The PDK used here is ASAP7 with modified .lib files: the timing, capacitance and power values were changed, while the .lef, .gds and wire RC files are unchanged. All results below are for the modified .lib, and differ from what the original PDK gives.

File: src/rtl/param_fifo_if.sv
// Bus bundle for param_fifo: request/data inputs and status/data outputs.
// The master modport drives requests; the slave modport is the FIFO side.
interface param_fifo_if #(
  parameter int unsigned DATAW = 128,
  parameter int unsigned DEPTH = 8
);
  localparam int unsigned CNTW = $clog2(DEPTH + 1);

  logic             w;
  logic             r;
  logic             clr_err;
  logic [DATAW-1:0] data_in;
  logic [DATAW-1:0] data_out;
  logic             full;
  logic             empty;
  logic             almost_full;
  logic             almost_empty;
  logic [CNTW-1:0]  count;
  logic             overflow;
  logic             underflow;

  modport master (
    output w, r, clr_err, data_in,
    input  data_out, full, empty, almost_full, almost_empty, count,
           overflow, underflow
  );

  modport slave (
    input  w, r, clr_err, data_in,
    output data_out, full, empty, almost_full, almost_empty, count,
           overflow, underflow
  );
endinterface

File: src/rtl/param_fifo.sv
// Parameterised synchronous FIFO with registered occupancy flags and sticky
// overflow/underflow errors. DEPTH need not be a power of two.
// Optional macro PARAM_FIFO_FWFT_EN selects first-word-fall-through output;
// default build uses a registered read with one cycle of latency.
module param_fifo #(
  parameter int unsigned DATAW     = 128,
  parameter int unsigned DEPTH     = 8,
  parameter int unsigned AF_THRESH = 6,
  parameter int unsigned AE_THRESH = 2
) (
  input logic           clk,
  input logic           rst,
  param_fifo_if.slave   bus
);

  localparam int unsigned CNTW = $clog2(DEPTH + 1);
  localparam int unsigned PTRW = (DEPTH > 1) ? $clog2(DEPTH) : 1;

  logic [DATAW-1:0] mem_q [DEPTH];

  logic [PTRW-1:0]  wr_ptr_q, wr_ptr_d;
  logic [PTRW-1:0]  rd_ptr_q, rd_ptr_d;
  logic [CNTW-1:0]  count_q, count_d;
  logic             full_q, full_d;
  logic             empty_q, empty_d;
  logic             af_q, af_d;
  logic             ae_q, ae_d;
  logic             overflow_q, overflow_d;
  logic             underflow_q, underflow_d;
  logic [DATAW-1:0] dout_q, dout_d;

  logic             wr_acc_c;
  logic             rd_acc_c;

  // Wrap a pointer at DEPTH-1 so non-power-of-two depths index correctly.
  function automatic logic [PTRW-1:0] ptr_inc(input logic [PTRW-1:0] p);
    return (p == PTRW'(DEPTH - 1)) ? '0 : p + PTRW'(1);
  endfunction

  // A write into a full FIFO is allowed only when a pop frees the slot.
  assign rd_acc_c = bus.r && !empty_q;
  assign wr_acc_c = bus.w && (!full_q || rd_acc_c);

  // Next-state for pointers, occupancy, flags, errors and read data.
  always_comb begin
    wr_ptr_d    = wr_ptr_q;
    rd_ptr_d    = rd_ptr_q;
    count_d     = count_q;
    dout_d      = dout_q;

    if (wr_acc_c) begin
      wr_ptr_d = ptr_inc(wr_ptr_q);
    end
    if (rd_acc_c) begin
      rd_ptr_d = ptr_inc(rd_ptr_q);
      dout_d   = mem_q[rd_ptr_q];
    end

    case ({wr_acc_c, rd_acc_c})
      2'b10:   count_d = count_q + CNTW'(1);
      2'b01:   count_d = count_q - CNTW'(1);
      default: count_d = count_q;
    endcase

    full_d  = (count_d == CNTW'(DEPTH));
    empty_d = (count_d == '0);
    af_d    = (count_d >= CNTW'(AF_THRESH));
    ae_d    = (count_d <= CNTW'(AE_THRESH));

    // A new error wins over a clear in the same cycle.
    overflow_d  = (overflow_q  && !bus.clr_err) || (bus.w && !wr_acc_c);
    underflow_d = (underflow_q && !bus.clr_err) || (bus.r && empty_q);
  end

  // Control state with asynchronous active-low reset.
  always_ff @(posedge clk or negedge rst) begin
    if (!rst) begin
      wr_ptr_q    <= '0;
      rd_ptr_q    <= '0;
      count_q     <= '0;
      full_q      <= 1'b0;
      empty_q     <= 1'b1;
      af_q        <= 1'b0;
      ae_q        <= 1'b1;
      overflow_q  <= 1'b0;
      underflow_q <= 1'b0;
      dout_q      <= '0;
    end else begin
      wr_ptr_q    <= wr_ptr_d;
      rd_ptr_q    <= rd_ptr_d;
      count_q     <= count_d;
      full_q      <= full_d;
      empty_q     <= empty_d;
      af_q        <= af_d;
      ae_q        <= ae_d;
      overflow_q  <= overflow_d;
      underflow_q <= underflow_d;
      dout_q      <= dout_d;
    end
  end

  // Storage array; contents are don't-care after reset.
  always_ff @(posedge clk) begin
    if (wr_acc_c) begin
      mem_q[wr_ptr_q] <= bus.data_in;
    end
  end

  assign bus.count        = count_q;
  assign bus.full         = full_q;
  assign bus.empty        = empty_q;
  assign bus.almost_full  = af_q;
  assign bus.almost_empty = ae_q;
  assign bus.overflow     = overflow_q;
  assign bus.underflow    = underflow_q;

`ifdef PARAM_FIFO_FWFT_EN
  // Head entry falls through; when empty, the last popped word is held.
  assign bus.data_out = empty_q ? dout_q : mem_q[rd_ptr_q];
`else
  // Popped word appears one cycle after the accepted read and is held.
  assign bus.data_out = dout_q;
`endif

endmodule

File: src/flat_wrapper.sv
// flat-port wrapper written by rule: the top's interface ports become plain ports
module param_fifo_flat 
#(
  parameter int unsigned DATAW     = 128,
  parameter int unsigned DEPTH     = 8,
  parameter int unsigned AF_THRESH = 6,
  parameter int unsigned AE_THRESH = 2
)
  (clk, rst, bus_w, bus_r, bus_clr_err, bus_data_in, bus_data_out, bus_full, bus_empty, bus_almost_full, bus_almost_empty, bus_count, bus_overflow, bus_underflow);
  param_fifo_if #(.DATAW(DATAW), .DEPTH(DEPTH)) bus_i ();
  input logic clk;
  input logic rst;
  input wire logic [$bits(bus_i.w)-1:0] bus_w;
  input wire logic [$bits(bus_i.r)-1:0] bus_r;
  input wire logic [$bits(bus_i.clr_err)-1:0] bus_clr_err;
  input wire logic [$bits(bus_i.data_in)-1:0] bus_data_in;
  output wire logic [$bits(bus_i.data_out)-1:0] bus_data_out;
  output wire logic [$bits(bus_i.full)-1:0] bus_full;
  output wire logic [$bits(bus_i.empty)-1:0] bus_empty;
  output wire logic [$bits(bus_i.almost_full)-1:0] bus_almost_full;
  output wire logic [$bits(bus_i.almost_empty)-1:0] bus_almost_empty;
  output wire logic [$bits(bus_i.count)-1:0] bus_count;
  output wire logic [$bits(bus_i.overflow)-1:0] bus_overflow;
  output wire logic [$bits(bus_i.underflow)-1:0] bus_underflow;
  assign bus_i.w = bus_w;
  assign bus_i.r = bus_r;
  assign bus_i.clr_err = bus_clr_err;
  assign bus_i.data_in = bus_data_in;
  assign bus_data_out = bus_i.data_out;
  assign bus_full = bus_i.full;
  assign bus_empty = bus_i.empty;
  assign bus_almost_full = bus_i.almost_full;
  assign bus_almost_empty = bus_i.almost_empty;
  assign bus_count = bus_i.count;
  assign bus_overflow = bus_i.overflow;
  assign bus_underflow = bus_i.underflow;
  param_fifo #(.DATAW(DATAW), .DEPTH(DEPTH), .AF_THRESH(AF_THRESH), .AE_THRESH(AE_THRESH)) u_core (.clk(clk), .rst(rst), .bus(bus_i));
endmodule
File: config.mk
export PLATFORM = asap7
export DESIGN_NAME = param_fifo_flat
export DESIGN_NICKNAME = d
export VERILOG_FILES = /design/src/rtl/param_fifo_if.sv /design/src/rtl/param_fifo.sv /design/src/flat_wrapper.sv
export SDC_FILE = /design/constraint.sdc
export NUM_CORES = 1
export LEC_CHECK = 0
export BC_NLDM_LIB_FILES = /design/modified/asap7sc7p5t_AO_RVT_FF_nldm_211120.lib /design/modified/asap7sc7p5t_INVBUF_RVT_FF_nldm_220122.lib /design/modified/asap7sc7p5t_OA_RVT_FF_nldm_211120.lib /design/modified/asap7sc7p5t_SIMPLE_RVT_FF_nldm_211120.lib /design/modified/asap7sc7p5t_SEQ_RVT_FF_nldm_220123.lib
export BUFFER_PORTS_ARGS = -buffer_cell BUFx4_ASAP7_75t_R
export CORE_UTILIZATION = 40
export CORNER = BC
export CTS_CLUSTER_SIZE = 14
export DETAILED_ROUTE_END_ITERATION = 7
export PLACE_DENSITY = 0.61
export SLEW_MARGIN = 0
export SYNTH_ARGS = -nofsm -noshare
export SYNTH_HDL_FRONTEND = slang
export SYNTH_SLANG_ARGS = --single-unit
File: constraint.sdc
# times in ps, capacitances in fF
create_clock -name clk -period 660 [get_ports clk]
set_input_delay 132 -clock clk [delete_from_list [all_inputs] [get_ports clk]]
set_output_delay 132 -clock clk [all_outputs]
set_load 5 [all_outputs]
File: asap7_excerpts/config.mk
# From asap7/config.mk (excerpt)
# The design's config.mk overrides what is set with ?=.
export DONT_USE_CELLS          = *x1p*_ASAP7* *xp*_ASAP7*
export DONT_USE_CELLS          += SDF* ICG*
export MIN_ROUTING_LAYER       ?= M2
export MIN_CLK_ROUTING_LAYER   ?= M4
export MAX_ROUTING_LAYER       ?= M7
File: asap7_excerpts/tech.lef
# From asap7/lef/asap7_tech_1x_201209.lef (excerpt)
LAYER M2
  TYPE ROUTING ;
  DIRECTION HORIZONTAL ;
  WIDTH 0.018 ;
  PITCH 0.045 0.036 ;
END M2
LAYER M3
  TYPE ROUTING ;
  DIRECTION VERTICAL ;
  PITCH 0.036 ;
  WIDTH 0.018 ;
END M3
LAYER M4
  TYPE ROUTING ;
  DIRECTION HORIZONTAL ;
  PITCH 0.048 ;
  WIDTH 0.024 ;
END M4
LAYER M5
  TYPE ROUTING ;
  DIRECTION VERTICAL ;
  PITCH 0.048 ;
  WIDTH 0.024 ;
END M5
LAYER M6
  TYPE ROUTING ;
  DIRECTION HORIZONTAL ;
  PITCH 0.064 ;
  WIDTH 0.032 ;
END M6
LAYER M7
  TYPE ROUTING ;
  DIRECTION VERTICAL ;
  PITCH 0.064 ;
  WIDTH 0.032 ;
  TYPE ROUTING ;
  DIRECTION VERTICAL ;
END M7
# From asap7/lef/asap7sc7p5t_28_R_1x_220121a.lef (excerpt)
SITE asap7sc7p5t
  CLASS CORE ;
  SIZE 0.054 BY 0.270 ;
END asap7sc7p5t
File: asap7_excerpts/setRC.tcl
# From asap7/setRC.tcl (excerpt)
# Resistance in kohm and capacitance in fF, per um of wire. Final timing uses extracted values instead.
set_layer_rc -layer M2 -resistance 4.62311E-02 -capacitance 1.84542E-01
set_layer_rc -layer M3 -resistance 3.63251E-02 -capacitance 1.53955E-01
set_layer_rc -layer M4 -resistance 2.03083E-02 -capacitance 1.89434E-01
set_layer_rc -layer M5 -resistance 1.93005E-02 -capacitance 1.71593E-01
set_layer_rc -layer M6 -resistance 1.18619E-02 -capacitance 1.76146E-01
set_layer_rc -layer M7 -resistance 1.25311E-02 -capacitance 1.47030E-01
set_wire_rc -signal -resistance 3.23151E-02 -capacitance 1.73323E-01
set_wire_rc -clock -resistance 5.13971E-02 -capacitance 1.44549E-01
File: asap7_excerpts/modified/cells.lib
/* modified .lib (not the original values) */
/* Excerpt of the modified library that the flow read. It holds, for a selection of cell families,
   the type with the most instances after synthesis. It also covers part of the worst setup path
   after synthesis. Some of that path's arcs have their delay table, with only the index points near
   the path's slews and loads. Where several tables fit an arc's edges, the slowest sets its delay;
   tables that set no delay on this path are left out. Further tables are examples, with their first
   few index points only. All files have the units and conditions of the first. Other cells,
   attributes and tables are omitted. */
/* /design/modified/asap7sc7p5t_AO_RVT_FF_nldm_211120.lib (modified) */
library (asap7sc7p5t_AO_RVT_FF_nldm_211120) {
  delay_model : table_lookup;
  capacitive_load_unit (1,ff);
  leakage_power_unit : "1pW";
  time_unit : "1ps";
  voltage_unit : "1V";
  input_threshold_pct_fall : 50;
  input_threshold_pct_rise : 50;
  nom_voltage : 0.77;
  output_threshold_pct_fall : 50;
  output_threshold_pct_rise : 50;
  slew_lower_threshold_pct_fall : 10;
  slew_lower_threshold_pct_rise : 10;
  slew_upper_threshold_pct_fall : 90;
  slew_upper_threshold_pct_rise : 90;
  lu_table_template (delay_template_7x7_x1) {
    variable_1 : input_net_transition;
    variable_2 : total_output_net_capacitance;
  }
  power_lut_template (power_template_7x7_x1) {
    variable_1 : input_transition_time;
    variable_2 : total_output_net_capacitance;
  }
  cell (AO21x1_ASAP7_75t_R) {
    area : 0.08748;
    leakage_power () {
      value : 166.491;
    }
    pin (Y) {
      direction : output;
      function : "(A1 * A2) + (B)";
      internal_power () {
        related_pin : "B";
        when : "(!A1 * !A2)";
        rise_power (power_template_7x7_x1) {
          index_1 ("5, 10, 20");
          index_2 ("0.72, 1.44");
          values ( \
            "0.158195, 0.165637", \
            "0.150599, 0.156723", \
            "0.146152, 0.151703" \
          );
        }
      }
    }
    pin (A1) {
      direction : input;
      capacitance : 0.663409;
      rise_capacitance : 0.663409;
      fall_capacitance : 0.654409;
    }
    pin (A2) {
      direction : input;
      capacitance : 0.678565;
      rise_capacitance : 0.678565;
      fall_capacitance : 0.678381;
    }
    pin (B) {
      direction : input;
      capacitance : 0.678875;
      rise_capacitance : 0.670695;
      fall_capacitance : 0.678875;
    }
  }
  cell (AO32x1_ASAP7_75t_R) {
    area : 0.11664;
    pin (Y) {
      direction : output;
      function : "(A1 * A2 * A3) + (B1 * B2)";
      timing () {
        related_pin : "B2";
        timing_sense : positive_unate;
        timing_type : combinational;
        when : "(A1 * A2 * !A3 * B1)";
        cell_rise (delay_template_7x7_x1) {
          index_1 ("5, 10, 20");
          index_2 ("0.72, 1.44");
          values ( \
            "26.4859, 30.9005", \
            "27.9595, 32.3694", \
            "30.7657, 35.1867" \
          );
        }
      }
    }
    pin (A1) {
      direction : input;
      capacitance : 0.594848;
      rise_capacitance : 0.589605;
      fall_capacitance : 0.594848;
    }
    pin (A2) {
      direction : input;
      capacitance : 0.502619;
      rise_capacitance : 0.502619;
      fall_capacitance : 0.499035;
    }
    pin (A3) {
      direction : input;
      capacitance : 0.553669;
      rise_capacitance : 0.553669;
      fall_capacitance : 0.5498;
    }
    pin (B1) {
      direction : input;
      capacitance : 0.519923;
      rise_capacitance : 0.51912;
      fall_capacitance : 0.519923;
    }
    pin (B2) {
      direction : input;
      capacitance : 0.474105;
      rise_capacitance : 0.474105;
      fall_capacitance : 0.468612;
    }
  }
}
/* /design/modified/asap7sc7p5t_INVBUF_RVT_FF_nldm_220122.lib (modified) */
library (asap7sc7p5t_INVBUF_RVT_FF_nldm_211120) {
  lu_table_template (delay_template_7x7_x1) {
    variable_1 : input_net_transition;
    variable_2 : total_output_net_capacitance;
  }
  cell (BUFx2_ASAP7_75t_R) {
    area : 0.0729;
    leakage_power () {
      value : 180.046;
    }
    pin (Y) {
      direction : output;
      function : "A";
      timing () {
        related_pin : "A";
        timing_sense : positive_unate;
        timing_type : combinational;
        cell_rise (delay_template_7x7_x1) {
          index_1 ("10, 20");
          index_2 ("1.44, 2.88, 5.76");
          values ( \
            "15.9563, 18.5169, 23.0719", \
            "18.9895, 21.5342, 26.0777" \
          );
        }
      }
    }
    pin (A) {
      direction : input;
      capacitance : 0.842481;
      rise_capacitance : 0.842481;
      fall_capacitance : 0.841991;
    }
  }
  cell (INVx1_ASAP7_75t_R) {
    area : 0.04374;
    leakage_power () {
      value : 31.9639;
    }
    pin (Y) {
      direction : output;
      function : "!A";
      timing () {
        related_pin : "A";
        timing_sense : negative_unate;
        timing_type : combinational;
        cell_fall (delay_template_7x7_x1) {
          index_1 ("10, 20, 40, 80");
          index_2 ("0.72, 1.44, 2.88");
          values ( \
            "6.79699, 9.12722, 13.0752", \
            "8.55761, 11.6842, 16.5127", \
            "10.7537, 14.9692, 21.4984", \
            "13.347, 19.0037, 27.6242" \
          );
        }
      }
    }
    pin (A) {
      direction : input;
      capacitance : 0.786273;
      rise_capacitance : 0.78623;
      fall_capacitance : 0.786273;
    }
  }
}
/* /design/modified/asap7sc7p5t_OA_RVT_FF_nldm_211120.lib (modified) */
library (asap7sc7p5t_OA_RVT_FF_nldm_211120) {
  lu_table_template (delay_template_7x7_x1) {
    variable_1 : input_net_transition;
    variable_2 : total_output_net_capacitance;
  }
  cell (OA211x2_ASAP7_75t_R) {
    area : 0.11664;
    leakage_power () {
      value : 164.805;
    }
    pin (Y) {
      direction : output;
      function : "(A1 * B * C) + (A2 * B * C)";
      timing () {
        related_pin : "C";
        timing_sense : positive_unate;
        timing_type : combinational;
        when : "(A1 * A2 * B)";
        cell_fall (delay_template_7x7_x1) {
          index_1 ("5, 10");
          index_2 ("1.44, 2.88, 5.76");
          values ( \
            "52.1159, 57.6924, 66.552", \
            "55.0476, 60.6495, 69.5338" \
          );
        }
      }
    }
    pin (A1) {
      direction : input;
      capacitance : 0.546578;
      rise_capacitance : 0.542005;
      fall_capacitance : 0.546578;
    }
    pin (A2) {
      direction : input;
      capacitance : 0.576123;
      rise_capacitance : 0.575768;
      fall_capacitance : 0.576123;
    }
    pin (B) {
      direction : input;
      capacitance : 0.441387;
      rise_capacitance : 0.441387;
      fall_capacitance : 0.434594;
    }
    pin (C) {
      direction : input;
      capacitance : 0.451734;
      rise_capacitance : 0.451734;
      fall_capacitance : 0.443533;
    }
  }
}
/* /design/modified/asap7sc7p5t_SIMPLE_RVT_FF_nldm_211120.lib (modified) */
library (asap7sc7p5t_SIMPLE_RVT_FF_nldm_250407) {
  lu_table_template (delay_template_7x7) {
    variable_1 : input_net_transition;
    variable_2 : total_output_net_capacitance;
  }
  power_lut_template (power_template_7x7) {
    variable_1 : input_transition_time;
    variable_2 : total_output_net_capacitance;
  }
  cell (AND2x4_ASAP7_75t_R) {
    area : 0.1458;
    pin (Y) {
      direction : output;
      function : "(A * B)";
      timing () {
        related_pin : "A";
        timing_sense : positive_unate;
        timing_type : combinational;
        cell_fall (delay_template_7x7) {
          index_1 ("5, 10");
          index_2 ("5.76, 11.52");
          values ( \
            "30.5306, 37.5916", \
            "33.6737, 40.7389" \
          );
        }
      }
    }
    pin (A) {
      direction : input;
      capacitance : 1.16214;
      rise_capacitance : 1.16214;
      fall_capacitance : 1.13885;
    }
    pin (B) {
      direction : input;
      capacitance : 1.11992;
      rise_capacitance : 1.11793;
      fall_capacitance : 1.11992;
    }
  }
  cell (AND3x1_ASAP7_75t_R) {
    area : 0.08748;
    cell_leakage_power : 90.92;
    leakage_power () {
      value : 90.92;
    }
    pin (Y) {
      direction : output;
      function : "(A * B * C)";
    }
    pin (A) {
      direction : input;
      capacitance : 0.672922;
      rise_capacitance : 0.671995;
      fall_capacitance : 0.672922;
    }
    pin (B) {
      direction : input;
      capacitance : 0.63082;
      rise_capacitance : 0.63082;
      fall_capacitance : 0.619314;
    }
    pin (C) {
      direction : input;
      capacitance : 0.66478;
      rise_capacitance : 0.66478;
      fall_capacitance : 0.652482;
    }
  }
  cell (FAx1_ASAP7_75t_R) {
    area : 0.20412;
    cell_leakage_power : 199.239;
    leakage_power () {
      value : 199.239;
    }
    pin (CON) {
      direction : output;
      function : "(!A * !B) + (!A * !CI) + (!B * !CI)";
    }
    pin (SN) {
      direction : output;
      function : "(A * B * !CI) + (A * !B * CI) + (!A * B * CI) + (!A * !B * !CI)";
      timing () {
        related_pin : "CI";
        timing_sense : positive_unate;
        timing_type : combinational;
        when : "(!A * B)";
        cell_fall (delay_template_7x7) {
          index_1 ("10, 20, 40");
          index_2 ("1.44, 2.88");
          values ( \
            "61.1267, 91.1385", \
            "66.0761, 96.2109", \
            "75.7038, 106.475" \
          );
        }
      }
    }
    pin (A) {
      direction : input;
      capacitance : 2.08415;
      rise_capacitance : 2.08415;
      fall_capacitance : 2.08223;
    }
    pin (B) {
      direction : input;
      capacitance : 2.28682;
      rise_capacitance : 2.28348;
      fall_capacitance : 2.28682;
    }
    pin (CI) {
      direction : input;
      capacitance : 1.68432;
      rise_capacitance : 1.68202;
      fall_capacitance : 1.68432;
    }
  }
  cell (NAND2x1_ASAP7_75t_R) {
    area : 0.08748;
    cell_leakage_power : 87.6274;
    leakage_power () {
      value : 87.6274;
    }
    pin (Y) {
      direction : output;
      function : "(!A) + (!B)";
      timing () {
        related_pin : "B";
        timing_sense : negative_unate;
        timing_type : combinational;
        cell_rise (delay_template_7x7) {
          index_1 ("20, 40");
          index_2 ("0.72, 1.44, 2.88");
          values ( \
            "17.3799, 22.2132, 29.8681", \
            "23.0604, 29.3927, 39.4421" \
          );
        }
      }
    }
    pin (A) {
      direction : input;
      capacitance : 1.15451;
      rise_capacitance : 1.15451;
      fall_capacitance : 1.11848;
    }
    pin (B) {
      direction : input;
      capacitance : 1.15619;
      rise_capacitance : 1.15447;
      fall_capacitance : 1.15619;
    }
  }
  cell (NOR2x1_ASAP7_75t_R) {
    area : 0.08748;
    cell_leakage_power : 50.9189;
    leakage_power () {
      value : 50.9189;
    }
    pin (Y) {
      direction : output;
      function : "(!A * !B)";
      timing () {
        related_pin : "A";
        timing_sense : negative_unate;
        timing_type : combinational;
        cell_rise (delay_template_7x7) {
          index_1 ("5, 10, 20");
          index_2 ("0.72, 1.44");
          values ( \
            "8.85511, 11.3205", \
            "10.4457, 12.9898", \
            "12.4948, 15.5281" \
          );
        }
      }
      internal_power () {
        related_pin : "B";
        rise_power (power_template_7x7) {
          index_1 ("5, 10, 20");
          index_2 ("0.72, 1.44, 2.88");
          values ( \
            "0.448738, 0.459109, 0.467449", \
            "0.437208, 0.445808, 0.457142", \
            "0.435171, 0.439534, 0.446762" \
          );
        }
      }
    }
    pin (A) {
      direction : input;
      capacitance : 1.14391;
      rise_capacitance : 1.10539;
      fall_capacitance : 1.14391;
    }
    pin (B) {
      direction : input;
      capacitance : 1.1594;
      rise_capacitance : 1.1594;
      fall_capacitance : 1.15734;
    }
  }
  cell (OR3x1_ASAP7_75t_R) {
    area : 0.08748;
    cell_leakage_power : 120.859;
    leakage_power () {
      value : 120.859;
    }
    pin (Y) {
      direction : output;
      function : "(A) + (B) + (C)";
      timing () {
        related_pin : "A";
        timing_sense : positive_unate;
        timing_type : combinational;
        cell_rise (delay_template_7x7) {
          index_1 ("5, 10, 20");
          index_2 ("0.72, 1.44");
          values ( \
            "13.8799, 16.7719", \
            "15.8352, 18.7308", \
            "18.5059, 21.4433" \
          );
        }
      }
    }
    pin (A) {
      direction : input;
      capacitance : 0.967469;
      rise_capacitance : 0.967469;
      fall_capacitance : 0.965651;
    }
    pin (B) {
      direction : input;
      capacitance : 0.907517;
      rise_capacitance : 0.890161;
      fall_capacitance : 0.907517;
    }
    pin (C) {
      direction : input;
      capacitance : 0.956477;
      rise_capacitance : 0.937081;
      fall_capacitance : 0.956477;
    }
  }
  cell (TIEHIx1_ASAP7_75t_R) {
    area : 0.04374;
    cell_leakage_power : 1.00322;
    leakage_power () {
      value : 1.00322;
    }
    pin (H) {
      direction : output;
      function : "1";
    }
  }
  cell (XNOR2x2_ASAP7_75t_R) {
    area : 0.16038;
    cell_leakage_power : 304.099;
    leakage_power () {
      value : 304.099;
    }
    pin (Y) {
      direction : output;
      function : "(A * B) + (!A * !B)";
      timing () {
        related_pin : "A";
        timing_sense : non_unate;
        timing_type : combinational;
        cell_rise (delay_template_7x7) {
          index_1 ("5, 10, 20");
          index_2 ("1.44, 2.88, 5.76");
          values ( \
            "31.3103, 34.7341, 40.881", \
            "33.055, 36.4869, 42.6276", \
            "36.1085, 39.536, 45.6926" \
          );
        }
      }
    }
    pin (A) {
      direction : input;
      capacitance : 1.07142;
      rise_capacitance : 1.06507;
      fall_capacitance : 1.07142;
    }
    pin (B) {
      direction : input;
      capacitance : 1.0042;
      rise_capacitance : 1.0042;
      fall_capacitance : 0.909035;
    }
  }
}
/* /design/modified/asap7sc7p5t_SEQ_RVT_FF_nldm_220123.lib (modified) */
library (asap7sc7p5t_SEQ_RVT_FF_nldm_220123) {
  lu_table_template (delay_template_7x7) {
    variable_1 : input_net_transition;
    variable_2 : total_output_net_capacitance;
  }
  power_lut_template (passive_power_template_7x1) {
    variable_1 : input_transition_time;
  }
  cell (DFFHQNx1_ASAP7_75t_R) {
    area : 0.2916;
    leakage_power () {
      value : 192.893;
    }
    pin (QN) {
      direction : output;
      function : "IQN";
      timing () {
        related_pin : "CLK";
        timing_sense : non_unate;
        timing_type : rising_edge;
        cell_rise (delay_template_7x7) {
          index_1 ("5, 10");
          index_2 ("0.72, 1.44, 2.88");
          values ( \
            "36.4553, 40.0531, 45.9355", \
            "38.154, 41.7088, 47.598" \
          );
        }
      }
    }
    pin (CLK) {
      direction : input;
      capacitance : 0.725594;
      rise_capacitance : 0.719254;
      fall_capacitance : 0.725594;
      internal_power () {
        when : "(!D * !QN)";
        fall_power (passive_power_template_7x1) {
          index_1 ("5, 10");
          values ( \
            "0.839429, 0.832653" \
          );
        }
      }
    }
    pin (D) {
      direction : input;
      capacitance : 0.863676;
      rise_capacitance : 0.863676;
      fall_capacitance : 0.860766;
    }
    ff (IQN,IQNN) {
      clocked_on : "CLK";
      next_state : "!D";
    }
  }
}
# results with the modified .lib
== Use of the excerpt's cells after synthesis ==
{| class="wikitable"
|+ Instances and area
! cell type !! count !! area (um2)
|-
| AO21x1 || 1,055 || 92.291
|-
| NOR2x1 || 1,026 || 89.754
|-
| DFFHQNx1 || 1,024 || 298.598
|-
| INVx1 || 661 || 28.912
|-
| NAND2x1 || 519 || 45.402
|-
| OA211x2 || 514 || 59.953
|-
| BUFx2 || 271 || 19.756
|-
| OR3x1 || 261 || 22.832
|-
| AND3x1 || 134 || 11.722
|-
| XNOR2x2 || 7 || 1.123
|-
| AO32x1 || 3 || 0.350
|-
| AND2x4 || 2 || 0.292
|-
| FAx1 || 1 || 0.204
|-
| TIEHIx1 || 1 || 0.044
|-
| other types (16) || 448 || 87.976
|-
| total || 5,927 || 759.210
|}

== Worst setup path after synthesis, arc by arc ==
OpenSTA, ideal clock, no wires.

* Path kind: input-to-reg
* Arrival at the input port: 132.0 ps

{| class="wikitable"
|+ Arc by arc
! cell type !! timing arc !! transitions !! slew at the input (ps) !! fanout !! load capacitance (fF) !! cell delay (ps) !! output arrival (ps)
|-
| AND2x4 || A -> Y || fall -> fall || 0.0 || 9 || 8.20 || 30.4 || 162.4
|-
| NAND2x1 || B -> Y || fall -> rise || 26.2 || 3 || 2.52 || 30.8 || 193.1
|-
| INVx1 || A -> Y || rise -> fall || 41.6 || 2 || 2.30 || 19.1 || 212.2
|-
| FAx1 || CI -> SN || fall -> fall || 23.6 || 2 || 2.24 || 84.6 || 296.8
|-
| NAND2x1 || A -> Y || fall -> rise || 78.9 || 1 || 0.65 || 38.2 || 335.0
|-
| OA21x2 || A2 -> Y || rise -> rise || 39.1 || 1 || 0.47 || 40.6 || 375.6
|-
| AO32x1 || B2 -> Y || rise -> rise || 12.9 || 1 || 0.84 || 29.5 || 405.1
|-
| BUFx2 || A -> Y || rise -> rise || 17.0 || 5 || 3.56 || 21.7 || 426.8
|-
| INVx1 || A -> Y || rise -> fall || 15.4 || 2 || 0.89 || 8.4 || 435.2
|-
| OA211x2 || C -> Y || fall -> fall || 9.7 || 1 || 0.86 || 52.6 || 487.8
|}

* Data arrival time: 487.8 ps
* Data required time: 651.1 ps
* Slack: 163.3 ps

# results with the modified .lib
==> parameters.txt <==
Parameter                              Value

Outcome
  Run status ... completed

STA
  Count of pins over their slew limit ... 0
  Unrepaired setup endpoints after global routing ... no
  Worst slew margin relative to its limit ... 0.119
  Hold Violations, Final ... 0
  Count of final setup violators ... 0
  Worst Max-Slew Pin Slew ... 282 ps
  Share of the cycle needed by the critical path after routing ... 0.761
  Setup TNS ... 0 ps
  Max Freq ... 1.99 GHz
  Worst slack on hold paths ... 38.4 ps
  Clock skew after layout ... 17.0 ps
  Tmin final ... 502 ps

Detailed routing
  Wire length on M2 ... 7050 um
  M4 WL ... just over 1000 um
  Drc violations ... 0
  Total wirelength of the detailed-routed design ... roughly 16000 um
  Pre-antenna DRT Iters ... 4
  Via-to-Cell Ratio ... roughly 7.4
  Final antenna-violating net count ... 0
  M3 WL ... 7330 um
  Detail-routed net length per standard cell ... approximately 2.4 um
  Via count of the routed design ... 48458
  First DRT Iteration DRCs ... 1164

Clock tree
  Sink count of the clock tree ... 1168
  Clock tree from TritonCTS ... done
  Register clock-pin slew on the reported worst setup and hold paths ... 16 ps
  Number of instances resized during post-cts repair ... 0
  Hold buffer count at CTS ... 0
  Root Buffer Master ... BUFx16f_ASAP7_75t_R
  Number of buffers inserted by post-CTS setup repair ... 0
  Clock tree buffer depth ... 3
  Number of buffers created by CTS ... between 90 and 100
  Number of levels the H-tree was split into ... 3
  Skew-Pair Late Insertion Delay ... 108 ps

Critical path
  Element type at the critical path end ... register
  Data arrival time of the critical path ... 592 ps
  CP max stage delay ... 96 ps
  Crit path from ... u_core.rd_ptr_q[1]
  CP Capture Point ... u_core.bus.data_out[75]
  Type of element launching the critical path ... register
  Critical Path, Cell by Cell ... INVx3, BUFx6f, BUFx3, OA211x2, OR3x1, AND3x1, AO21x1
  Kind of cell with the highest combined delay on the critical path ... buffers and inverters
  Number of cells on the critical path ... 7
  Largest fanout on the critical path ... 83
  Worst R2R Start ... u_core.rd_ptr_q[1]
  Sum of buffers and inverters on the critical path ... 3
  Slowest stage cell, crit path ... DFFASRHQNx1_ASAP7_75t_R
  Capturing point of the worst reg2reg path ... u_core.bus.data_out[75]
  Minimum setup slack among reg-to-reg paths ... between 150 and 200 ps
  Crit path kind ... reg2reg
  R2R cell count ... 7
  Req. time, crit path ... 750 ps

Floorplanning
  Cell row count ... 161
  Full die area ... 2080 um^2
  Vertical die dimension ... 45.6 um
  Effective utilization at floorplan ... 0.401
  Ports placed on the boundary ... 271
  Area of the core ... around 1900 um^2
  Die width ... 45.6 um

Final layout
  Synth-to-layout area growth ... 8.30%
  Final instance count without filler cells ... around 6500
  Share of final-layout standard cells stronger than drive strength 1 ... 0.183
  Reg area ... 353 um^2
  Number of inserted diodes ... 0
  Area occupied by multi-input gates ... 337 um^2
  Final cell utilization of the core ... 0.435
  Fin nets ... between 6000 and 7000
  Filler Cells Inserted ... 9113

Global route
  GRT Total Usage ... 0.0899
  First-pass GRT wire length ... between 20000 and 25000 um
  Largest net degree at the start of global routing ... 120
  Gr ovfl total ... 0
  Number of global-route vias before repair ... 43371

Synthesis
  Simple-gate area share of the yosys netlist ... 0.226
  Synthesized-area fraction occupied by xor and xnor cells ... 0.00148
  Average size of a mapped cell ... 0.128 um^2
  Warnings from Yosys ... 1
  Sequential fraction of the synthesis area ... 0.465
  Count of unique library cells instantiated by Yosys ... 30
  Combinational family with the most area after synthesis ... simple AND/OR/NAND/NOR gates
  Mapped Cells ... 5927
  Cell Area, Synth ... 759 um^2
  Register bit total from synthesis ... 1168
  Compound-Gate Fraction of Synth Area ... 0.216
  Adder-Cell Fraction of Synth Area ... 0.000269

Placement
  Routability congestion estimate ... ~0.53
  Number of placed instances with taps included ... ~6400
  IO Port Bufs ... 270
  Final HPWL from detailed placement ... 9250 um

Run
  Count of max-cap constraint violations ... 0

Min path
  Hold Crit Class ... in2async

Power and ir drop
  Cell leakage power ... roughly 730 nW
  Final total power ... 18.5 mW
  Max IR drop VDD ... 0.00979 V
  Cell area power density ... 22500 nW/um^2
[registers in the layout, summed over array words and instances (netlist names)]
name	flops
u_core.rd_ptr_q	3
u_core.wr_ptr_q	3
u_core.bus.almost_full	1
u_core.mem_q	1024
u_core.bus.almost_empty	1
u_core.bus.underflow	1
u_core.bus.overflow	1
u_core.bus.full	1
u_core.bus.count	4
u_core.bus.empty	1
u_core.bus.data_out	128
[routing by layer]
layer,vias up,part of all wire,track usage
M7,-,0,0
M6,0,0,0
M5,2,0.030,0.0200
M4,312,0.063,0.0191
M3,1804,0.46,0.176
M2,26835,0.44,0.225
M1,19505,-,-
[worst min path at each step]
stage | startpoint | end | cells past startpoint | slack, ps
after CTS | rst | u_core.bus.data_out[15] | 1 | 23
after detailed placement | u_core.bus.overflow | u_core.bus.overflow | 2 | 62
final | rst | u_core.bus.data_out[15] | 1 | 38
after global routing | rst | u_core.bus.data_out[15] | 1 | 37
after floorplan | u_core.mem_q[7][116] | u_core.mem_q[7][116] | 2 | 64
after global placement | u_core.bus.overflow | u_core.bus.overflow | 2 | 62
[layout by cell type, fill, tap and decap left out, types with 133 or more instances in the layout]
cell	count
AND3x1_ASAP7_75t_R	133
AO21x1_ASAP7_75t_R	1055
BUFx4_ASAP7_75t_R	269
DFFASRHQNx1_ASAP7_75t_R	144
DFFHQNx1_ASAP7_75t_R	1024
INVx1_ASAP7_75t_R	696
NAND2x1_ASAP7_75t_R	518
NOR2x1_ASAP7_75t_R	1026
OA211x2_ASAP7_75t_R	514
OR3x1_ASAP7_75t_R	261
TIEHIx1_ASAP7_75t_R	144
[cell type report]
cell class / count / area share
flip-flops and latches: 1168 / 0.430
inverters: 661 / 0.0352
repair buffers: 377 / 0.0492
tie cells: 144 / 0.00766
well taps: 403 / 0.0143
clock inverters: 42 / 0.00392
clock buffers: 96 / 0.0498
multi-input cells: 3645 / 0.410
[worst register-to-register path: stages, from the launching register on]
cell	delay (ps)
DFFASRHQNx1_ASAP7_75t_R	96
INVx3_ASAP7_75t_R	47
BUFx6f_ASAP7_75t_R	40
BUFx3_ASAP7_75t_R	107
OA211x2_ASAP7_75t_R	95
OR3x1_ASAP7_75t_R	32
AND3x1_ASAP7_75t_R	39
AO21x1_ASAP7_75t_R	35
[where the power goes]
| group | total, mW | switching (mW) | internal, mW |
|---|---|---|---|
| sequential | 7.12 | 1.10 | 6.02 |
| clock | 3.37 | 1.36 | 2.01 |
| combinational | 8.00 | 3.63 | 4.37 |
[synthesized netlist by cell type]
cell type	count	area share
AO22x1_ASAP7_75t_R	1	0.00017
NOR2x1_ASAP7_75t_R	1026	0.12
BUFx2_ASAP7_75t_R	271	0.026
AO32x1_ASAP7_75t_R	3	0.00046
AND2x2_ASAP7_75t_R	2	0.00023
BUFx4f_ASAP7_75t_R	31	0.0048
OA22x2_ASAP7_75t_R	1	0.00019
AND4x2_ASAP7_75t_R	4	0.00061
DFFHQNx1_ASAP7_75t_R	1024	0.39
OAI21x1_ASAP7_75t_R	2	0.00031
OA21x2_ASAP7_75t_R	3	0.00040
DFFASRHQNx1_ASAP7_75t_R	144	0.072
BUFx3_ASAP7_75t_R	114	0.013
NAND2x1_ASAP7_75t_R	519	0.060
OR3x1_ASAP7_75t_R	261	0.030
OA211x2_ASAP7_75t_R	514	0.079
BUFx12f_ASAP7_75t_R	11	0.0038
AOI21x1_ASAP7_75t_R	2	0.00031
FAx1_ASAP7_75t_R	1	0.00027
BUFx6f_ASAP7_75t_R	25	0.0048
AO21x1_ASAP7_75t_R	1055	0.12
AOI211x1_ASAP7_75t_R	2	0.00046
XNOR2x2_ASAP7_75t_R	7	0.0015
TIEHIx1_ASAP7_75t_R	1	0.000058
AND4x1_ASAP7_75t_R	1	0.00013
AND2x4_ASAP7_75t_R	2	0.00038
AND3x1_ASAP7_75t_R	134	0.015
AND3x4_ASAP7_75t_R	4	0.0011
INVx1_ASAP7_75t_R	661	0.038
AO21x2_ASAP7_75t_R	101	0.014
[stage by stage]
step / setup slack [ps] / cell area (um^2)
after floorplan: 163 / 765
after global placement: 103 / 778
after detailed placement: 111 / 778
after CTS: 173 / 822
after global routing: 140 / 822
final: 158 / 822
[cell families (layout without fill, tap and decap cells)]
logic type	after synthesis	after routing
and+or+nand+nor	1953	1953
AOI/OAI and AO/OA	1684	1684
DFF	1168	1168
buffers and inverters	1113	1176
xor gates and xnor gates	7	7
adders and majority gates	1	1
other	1	144
(Power assumes the default switching activity.)
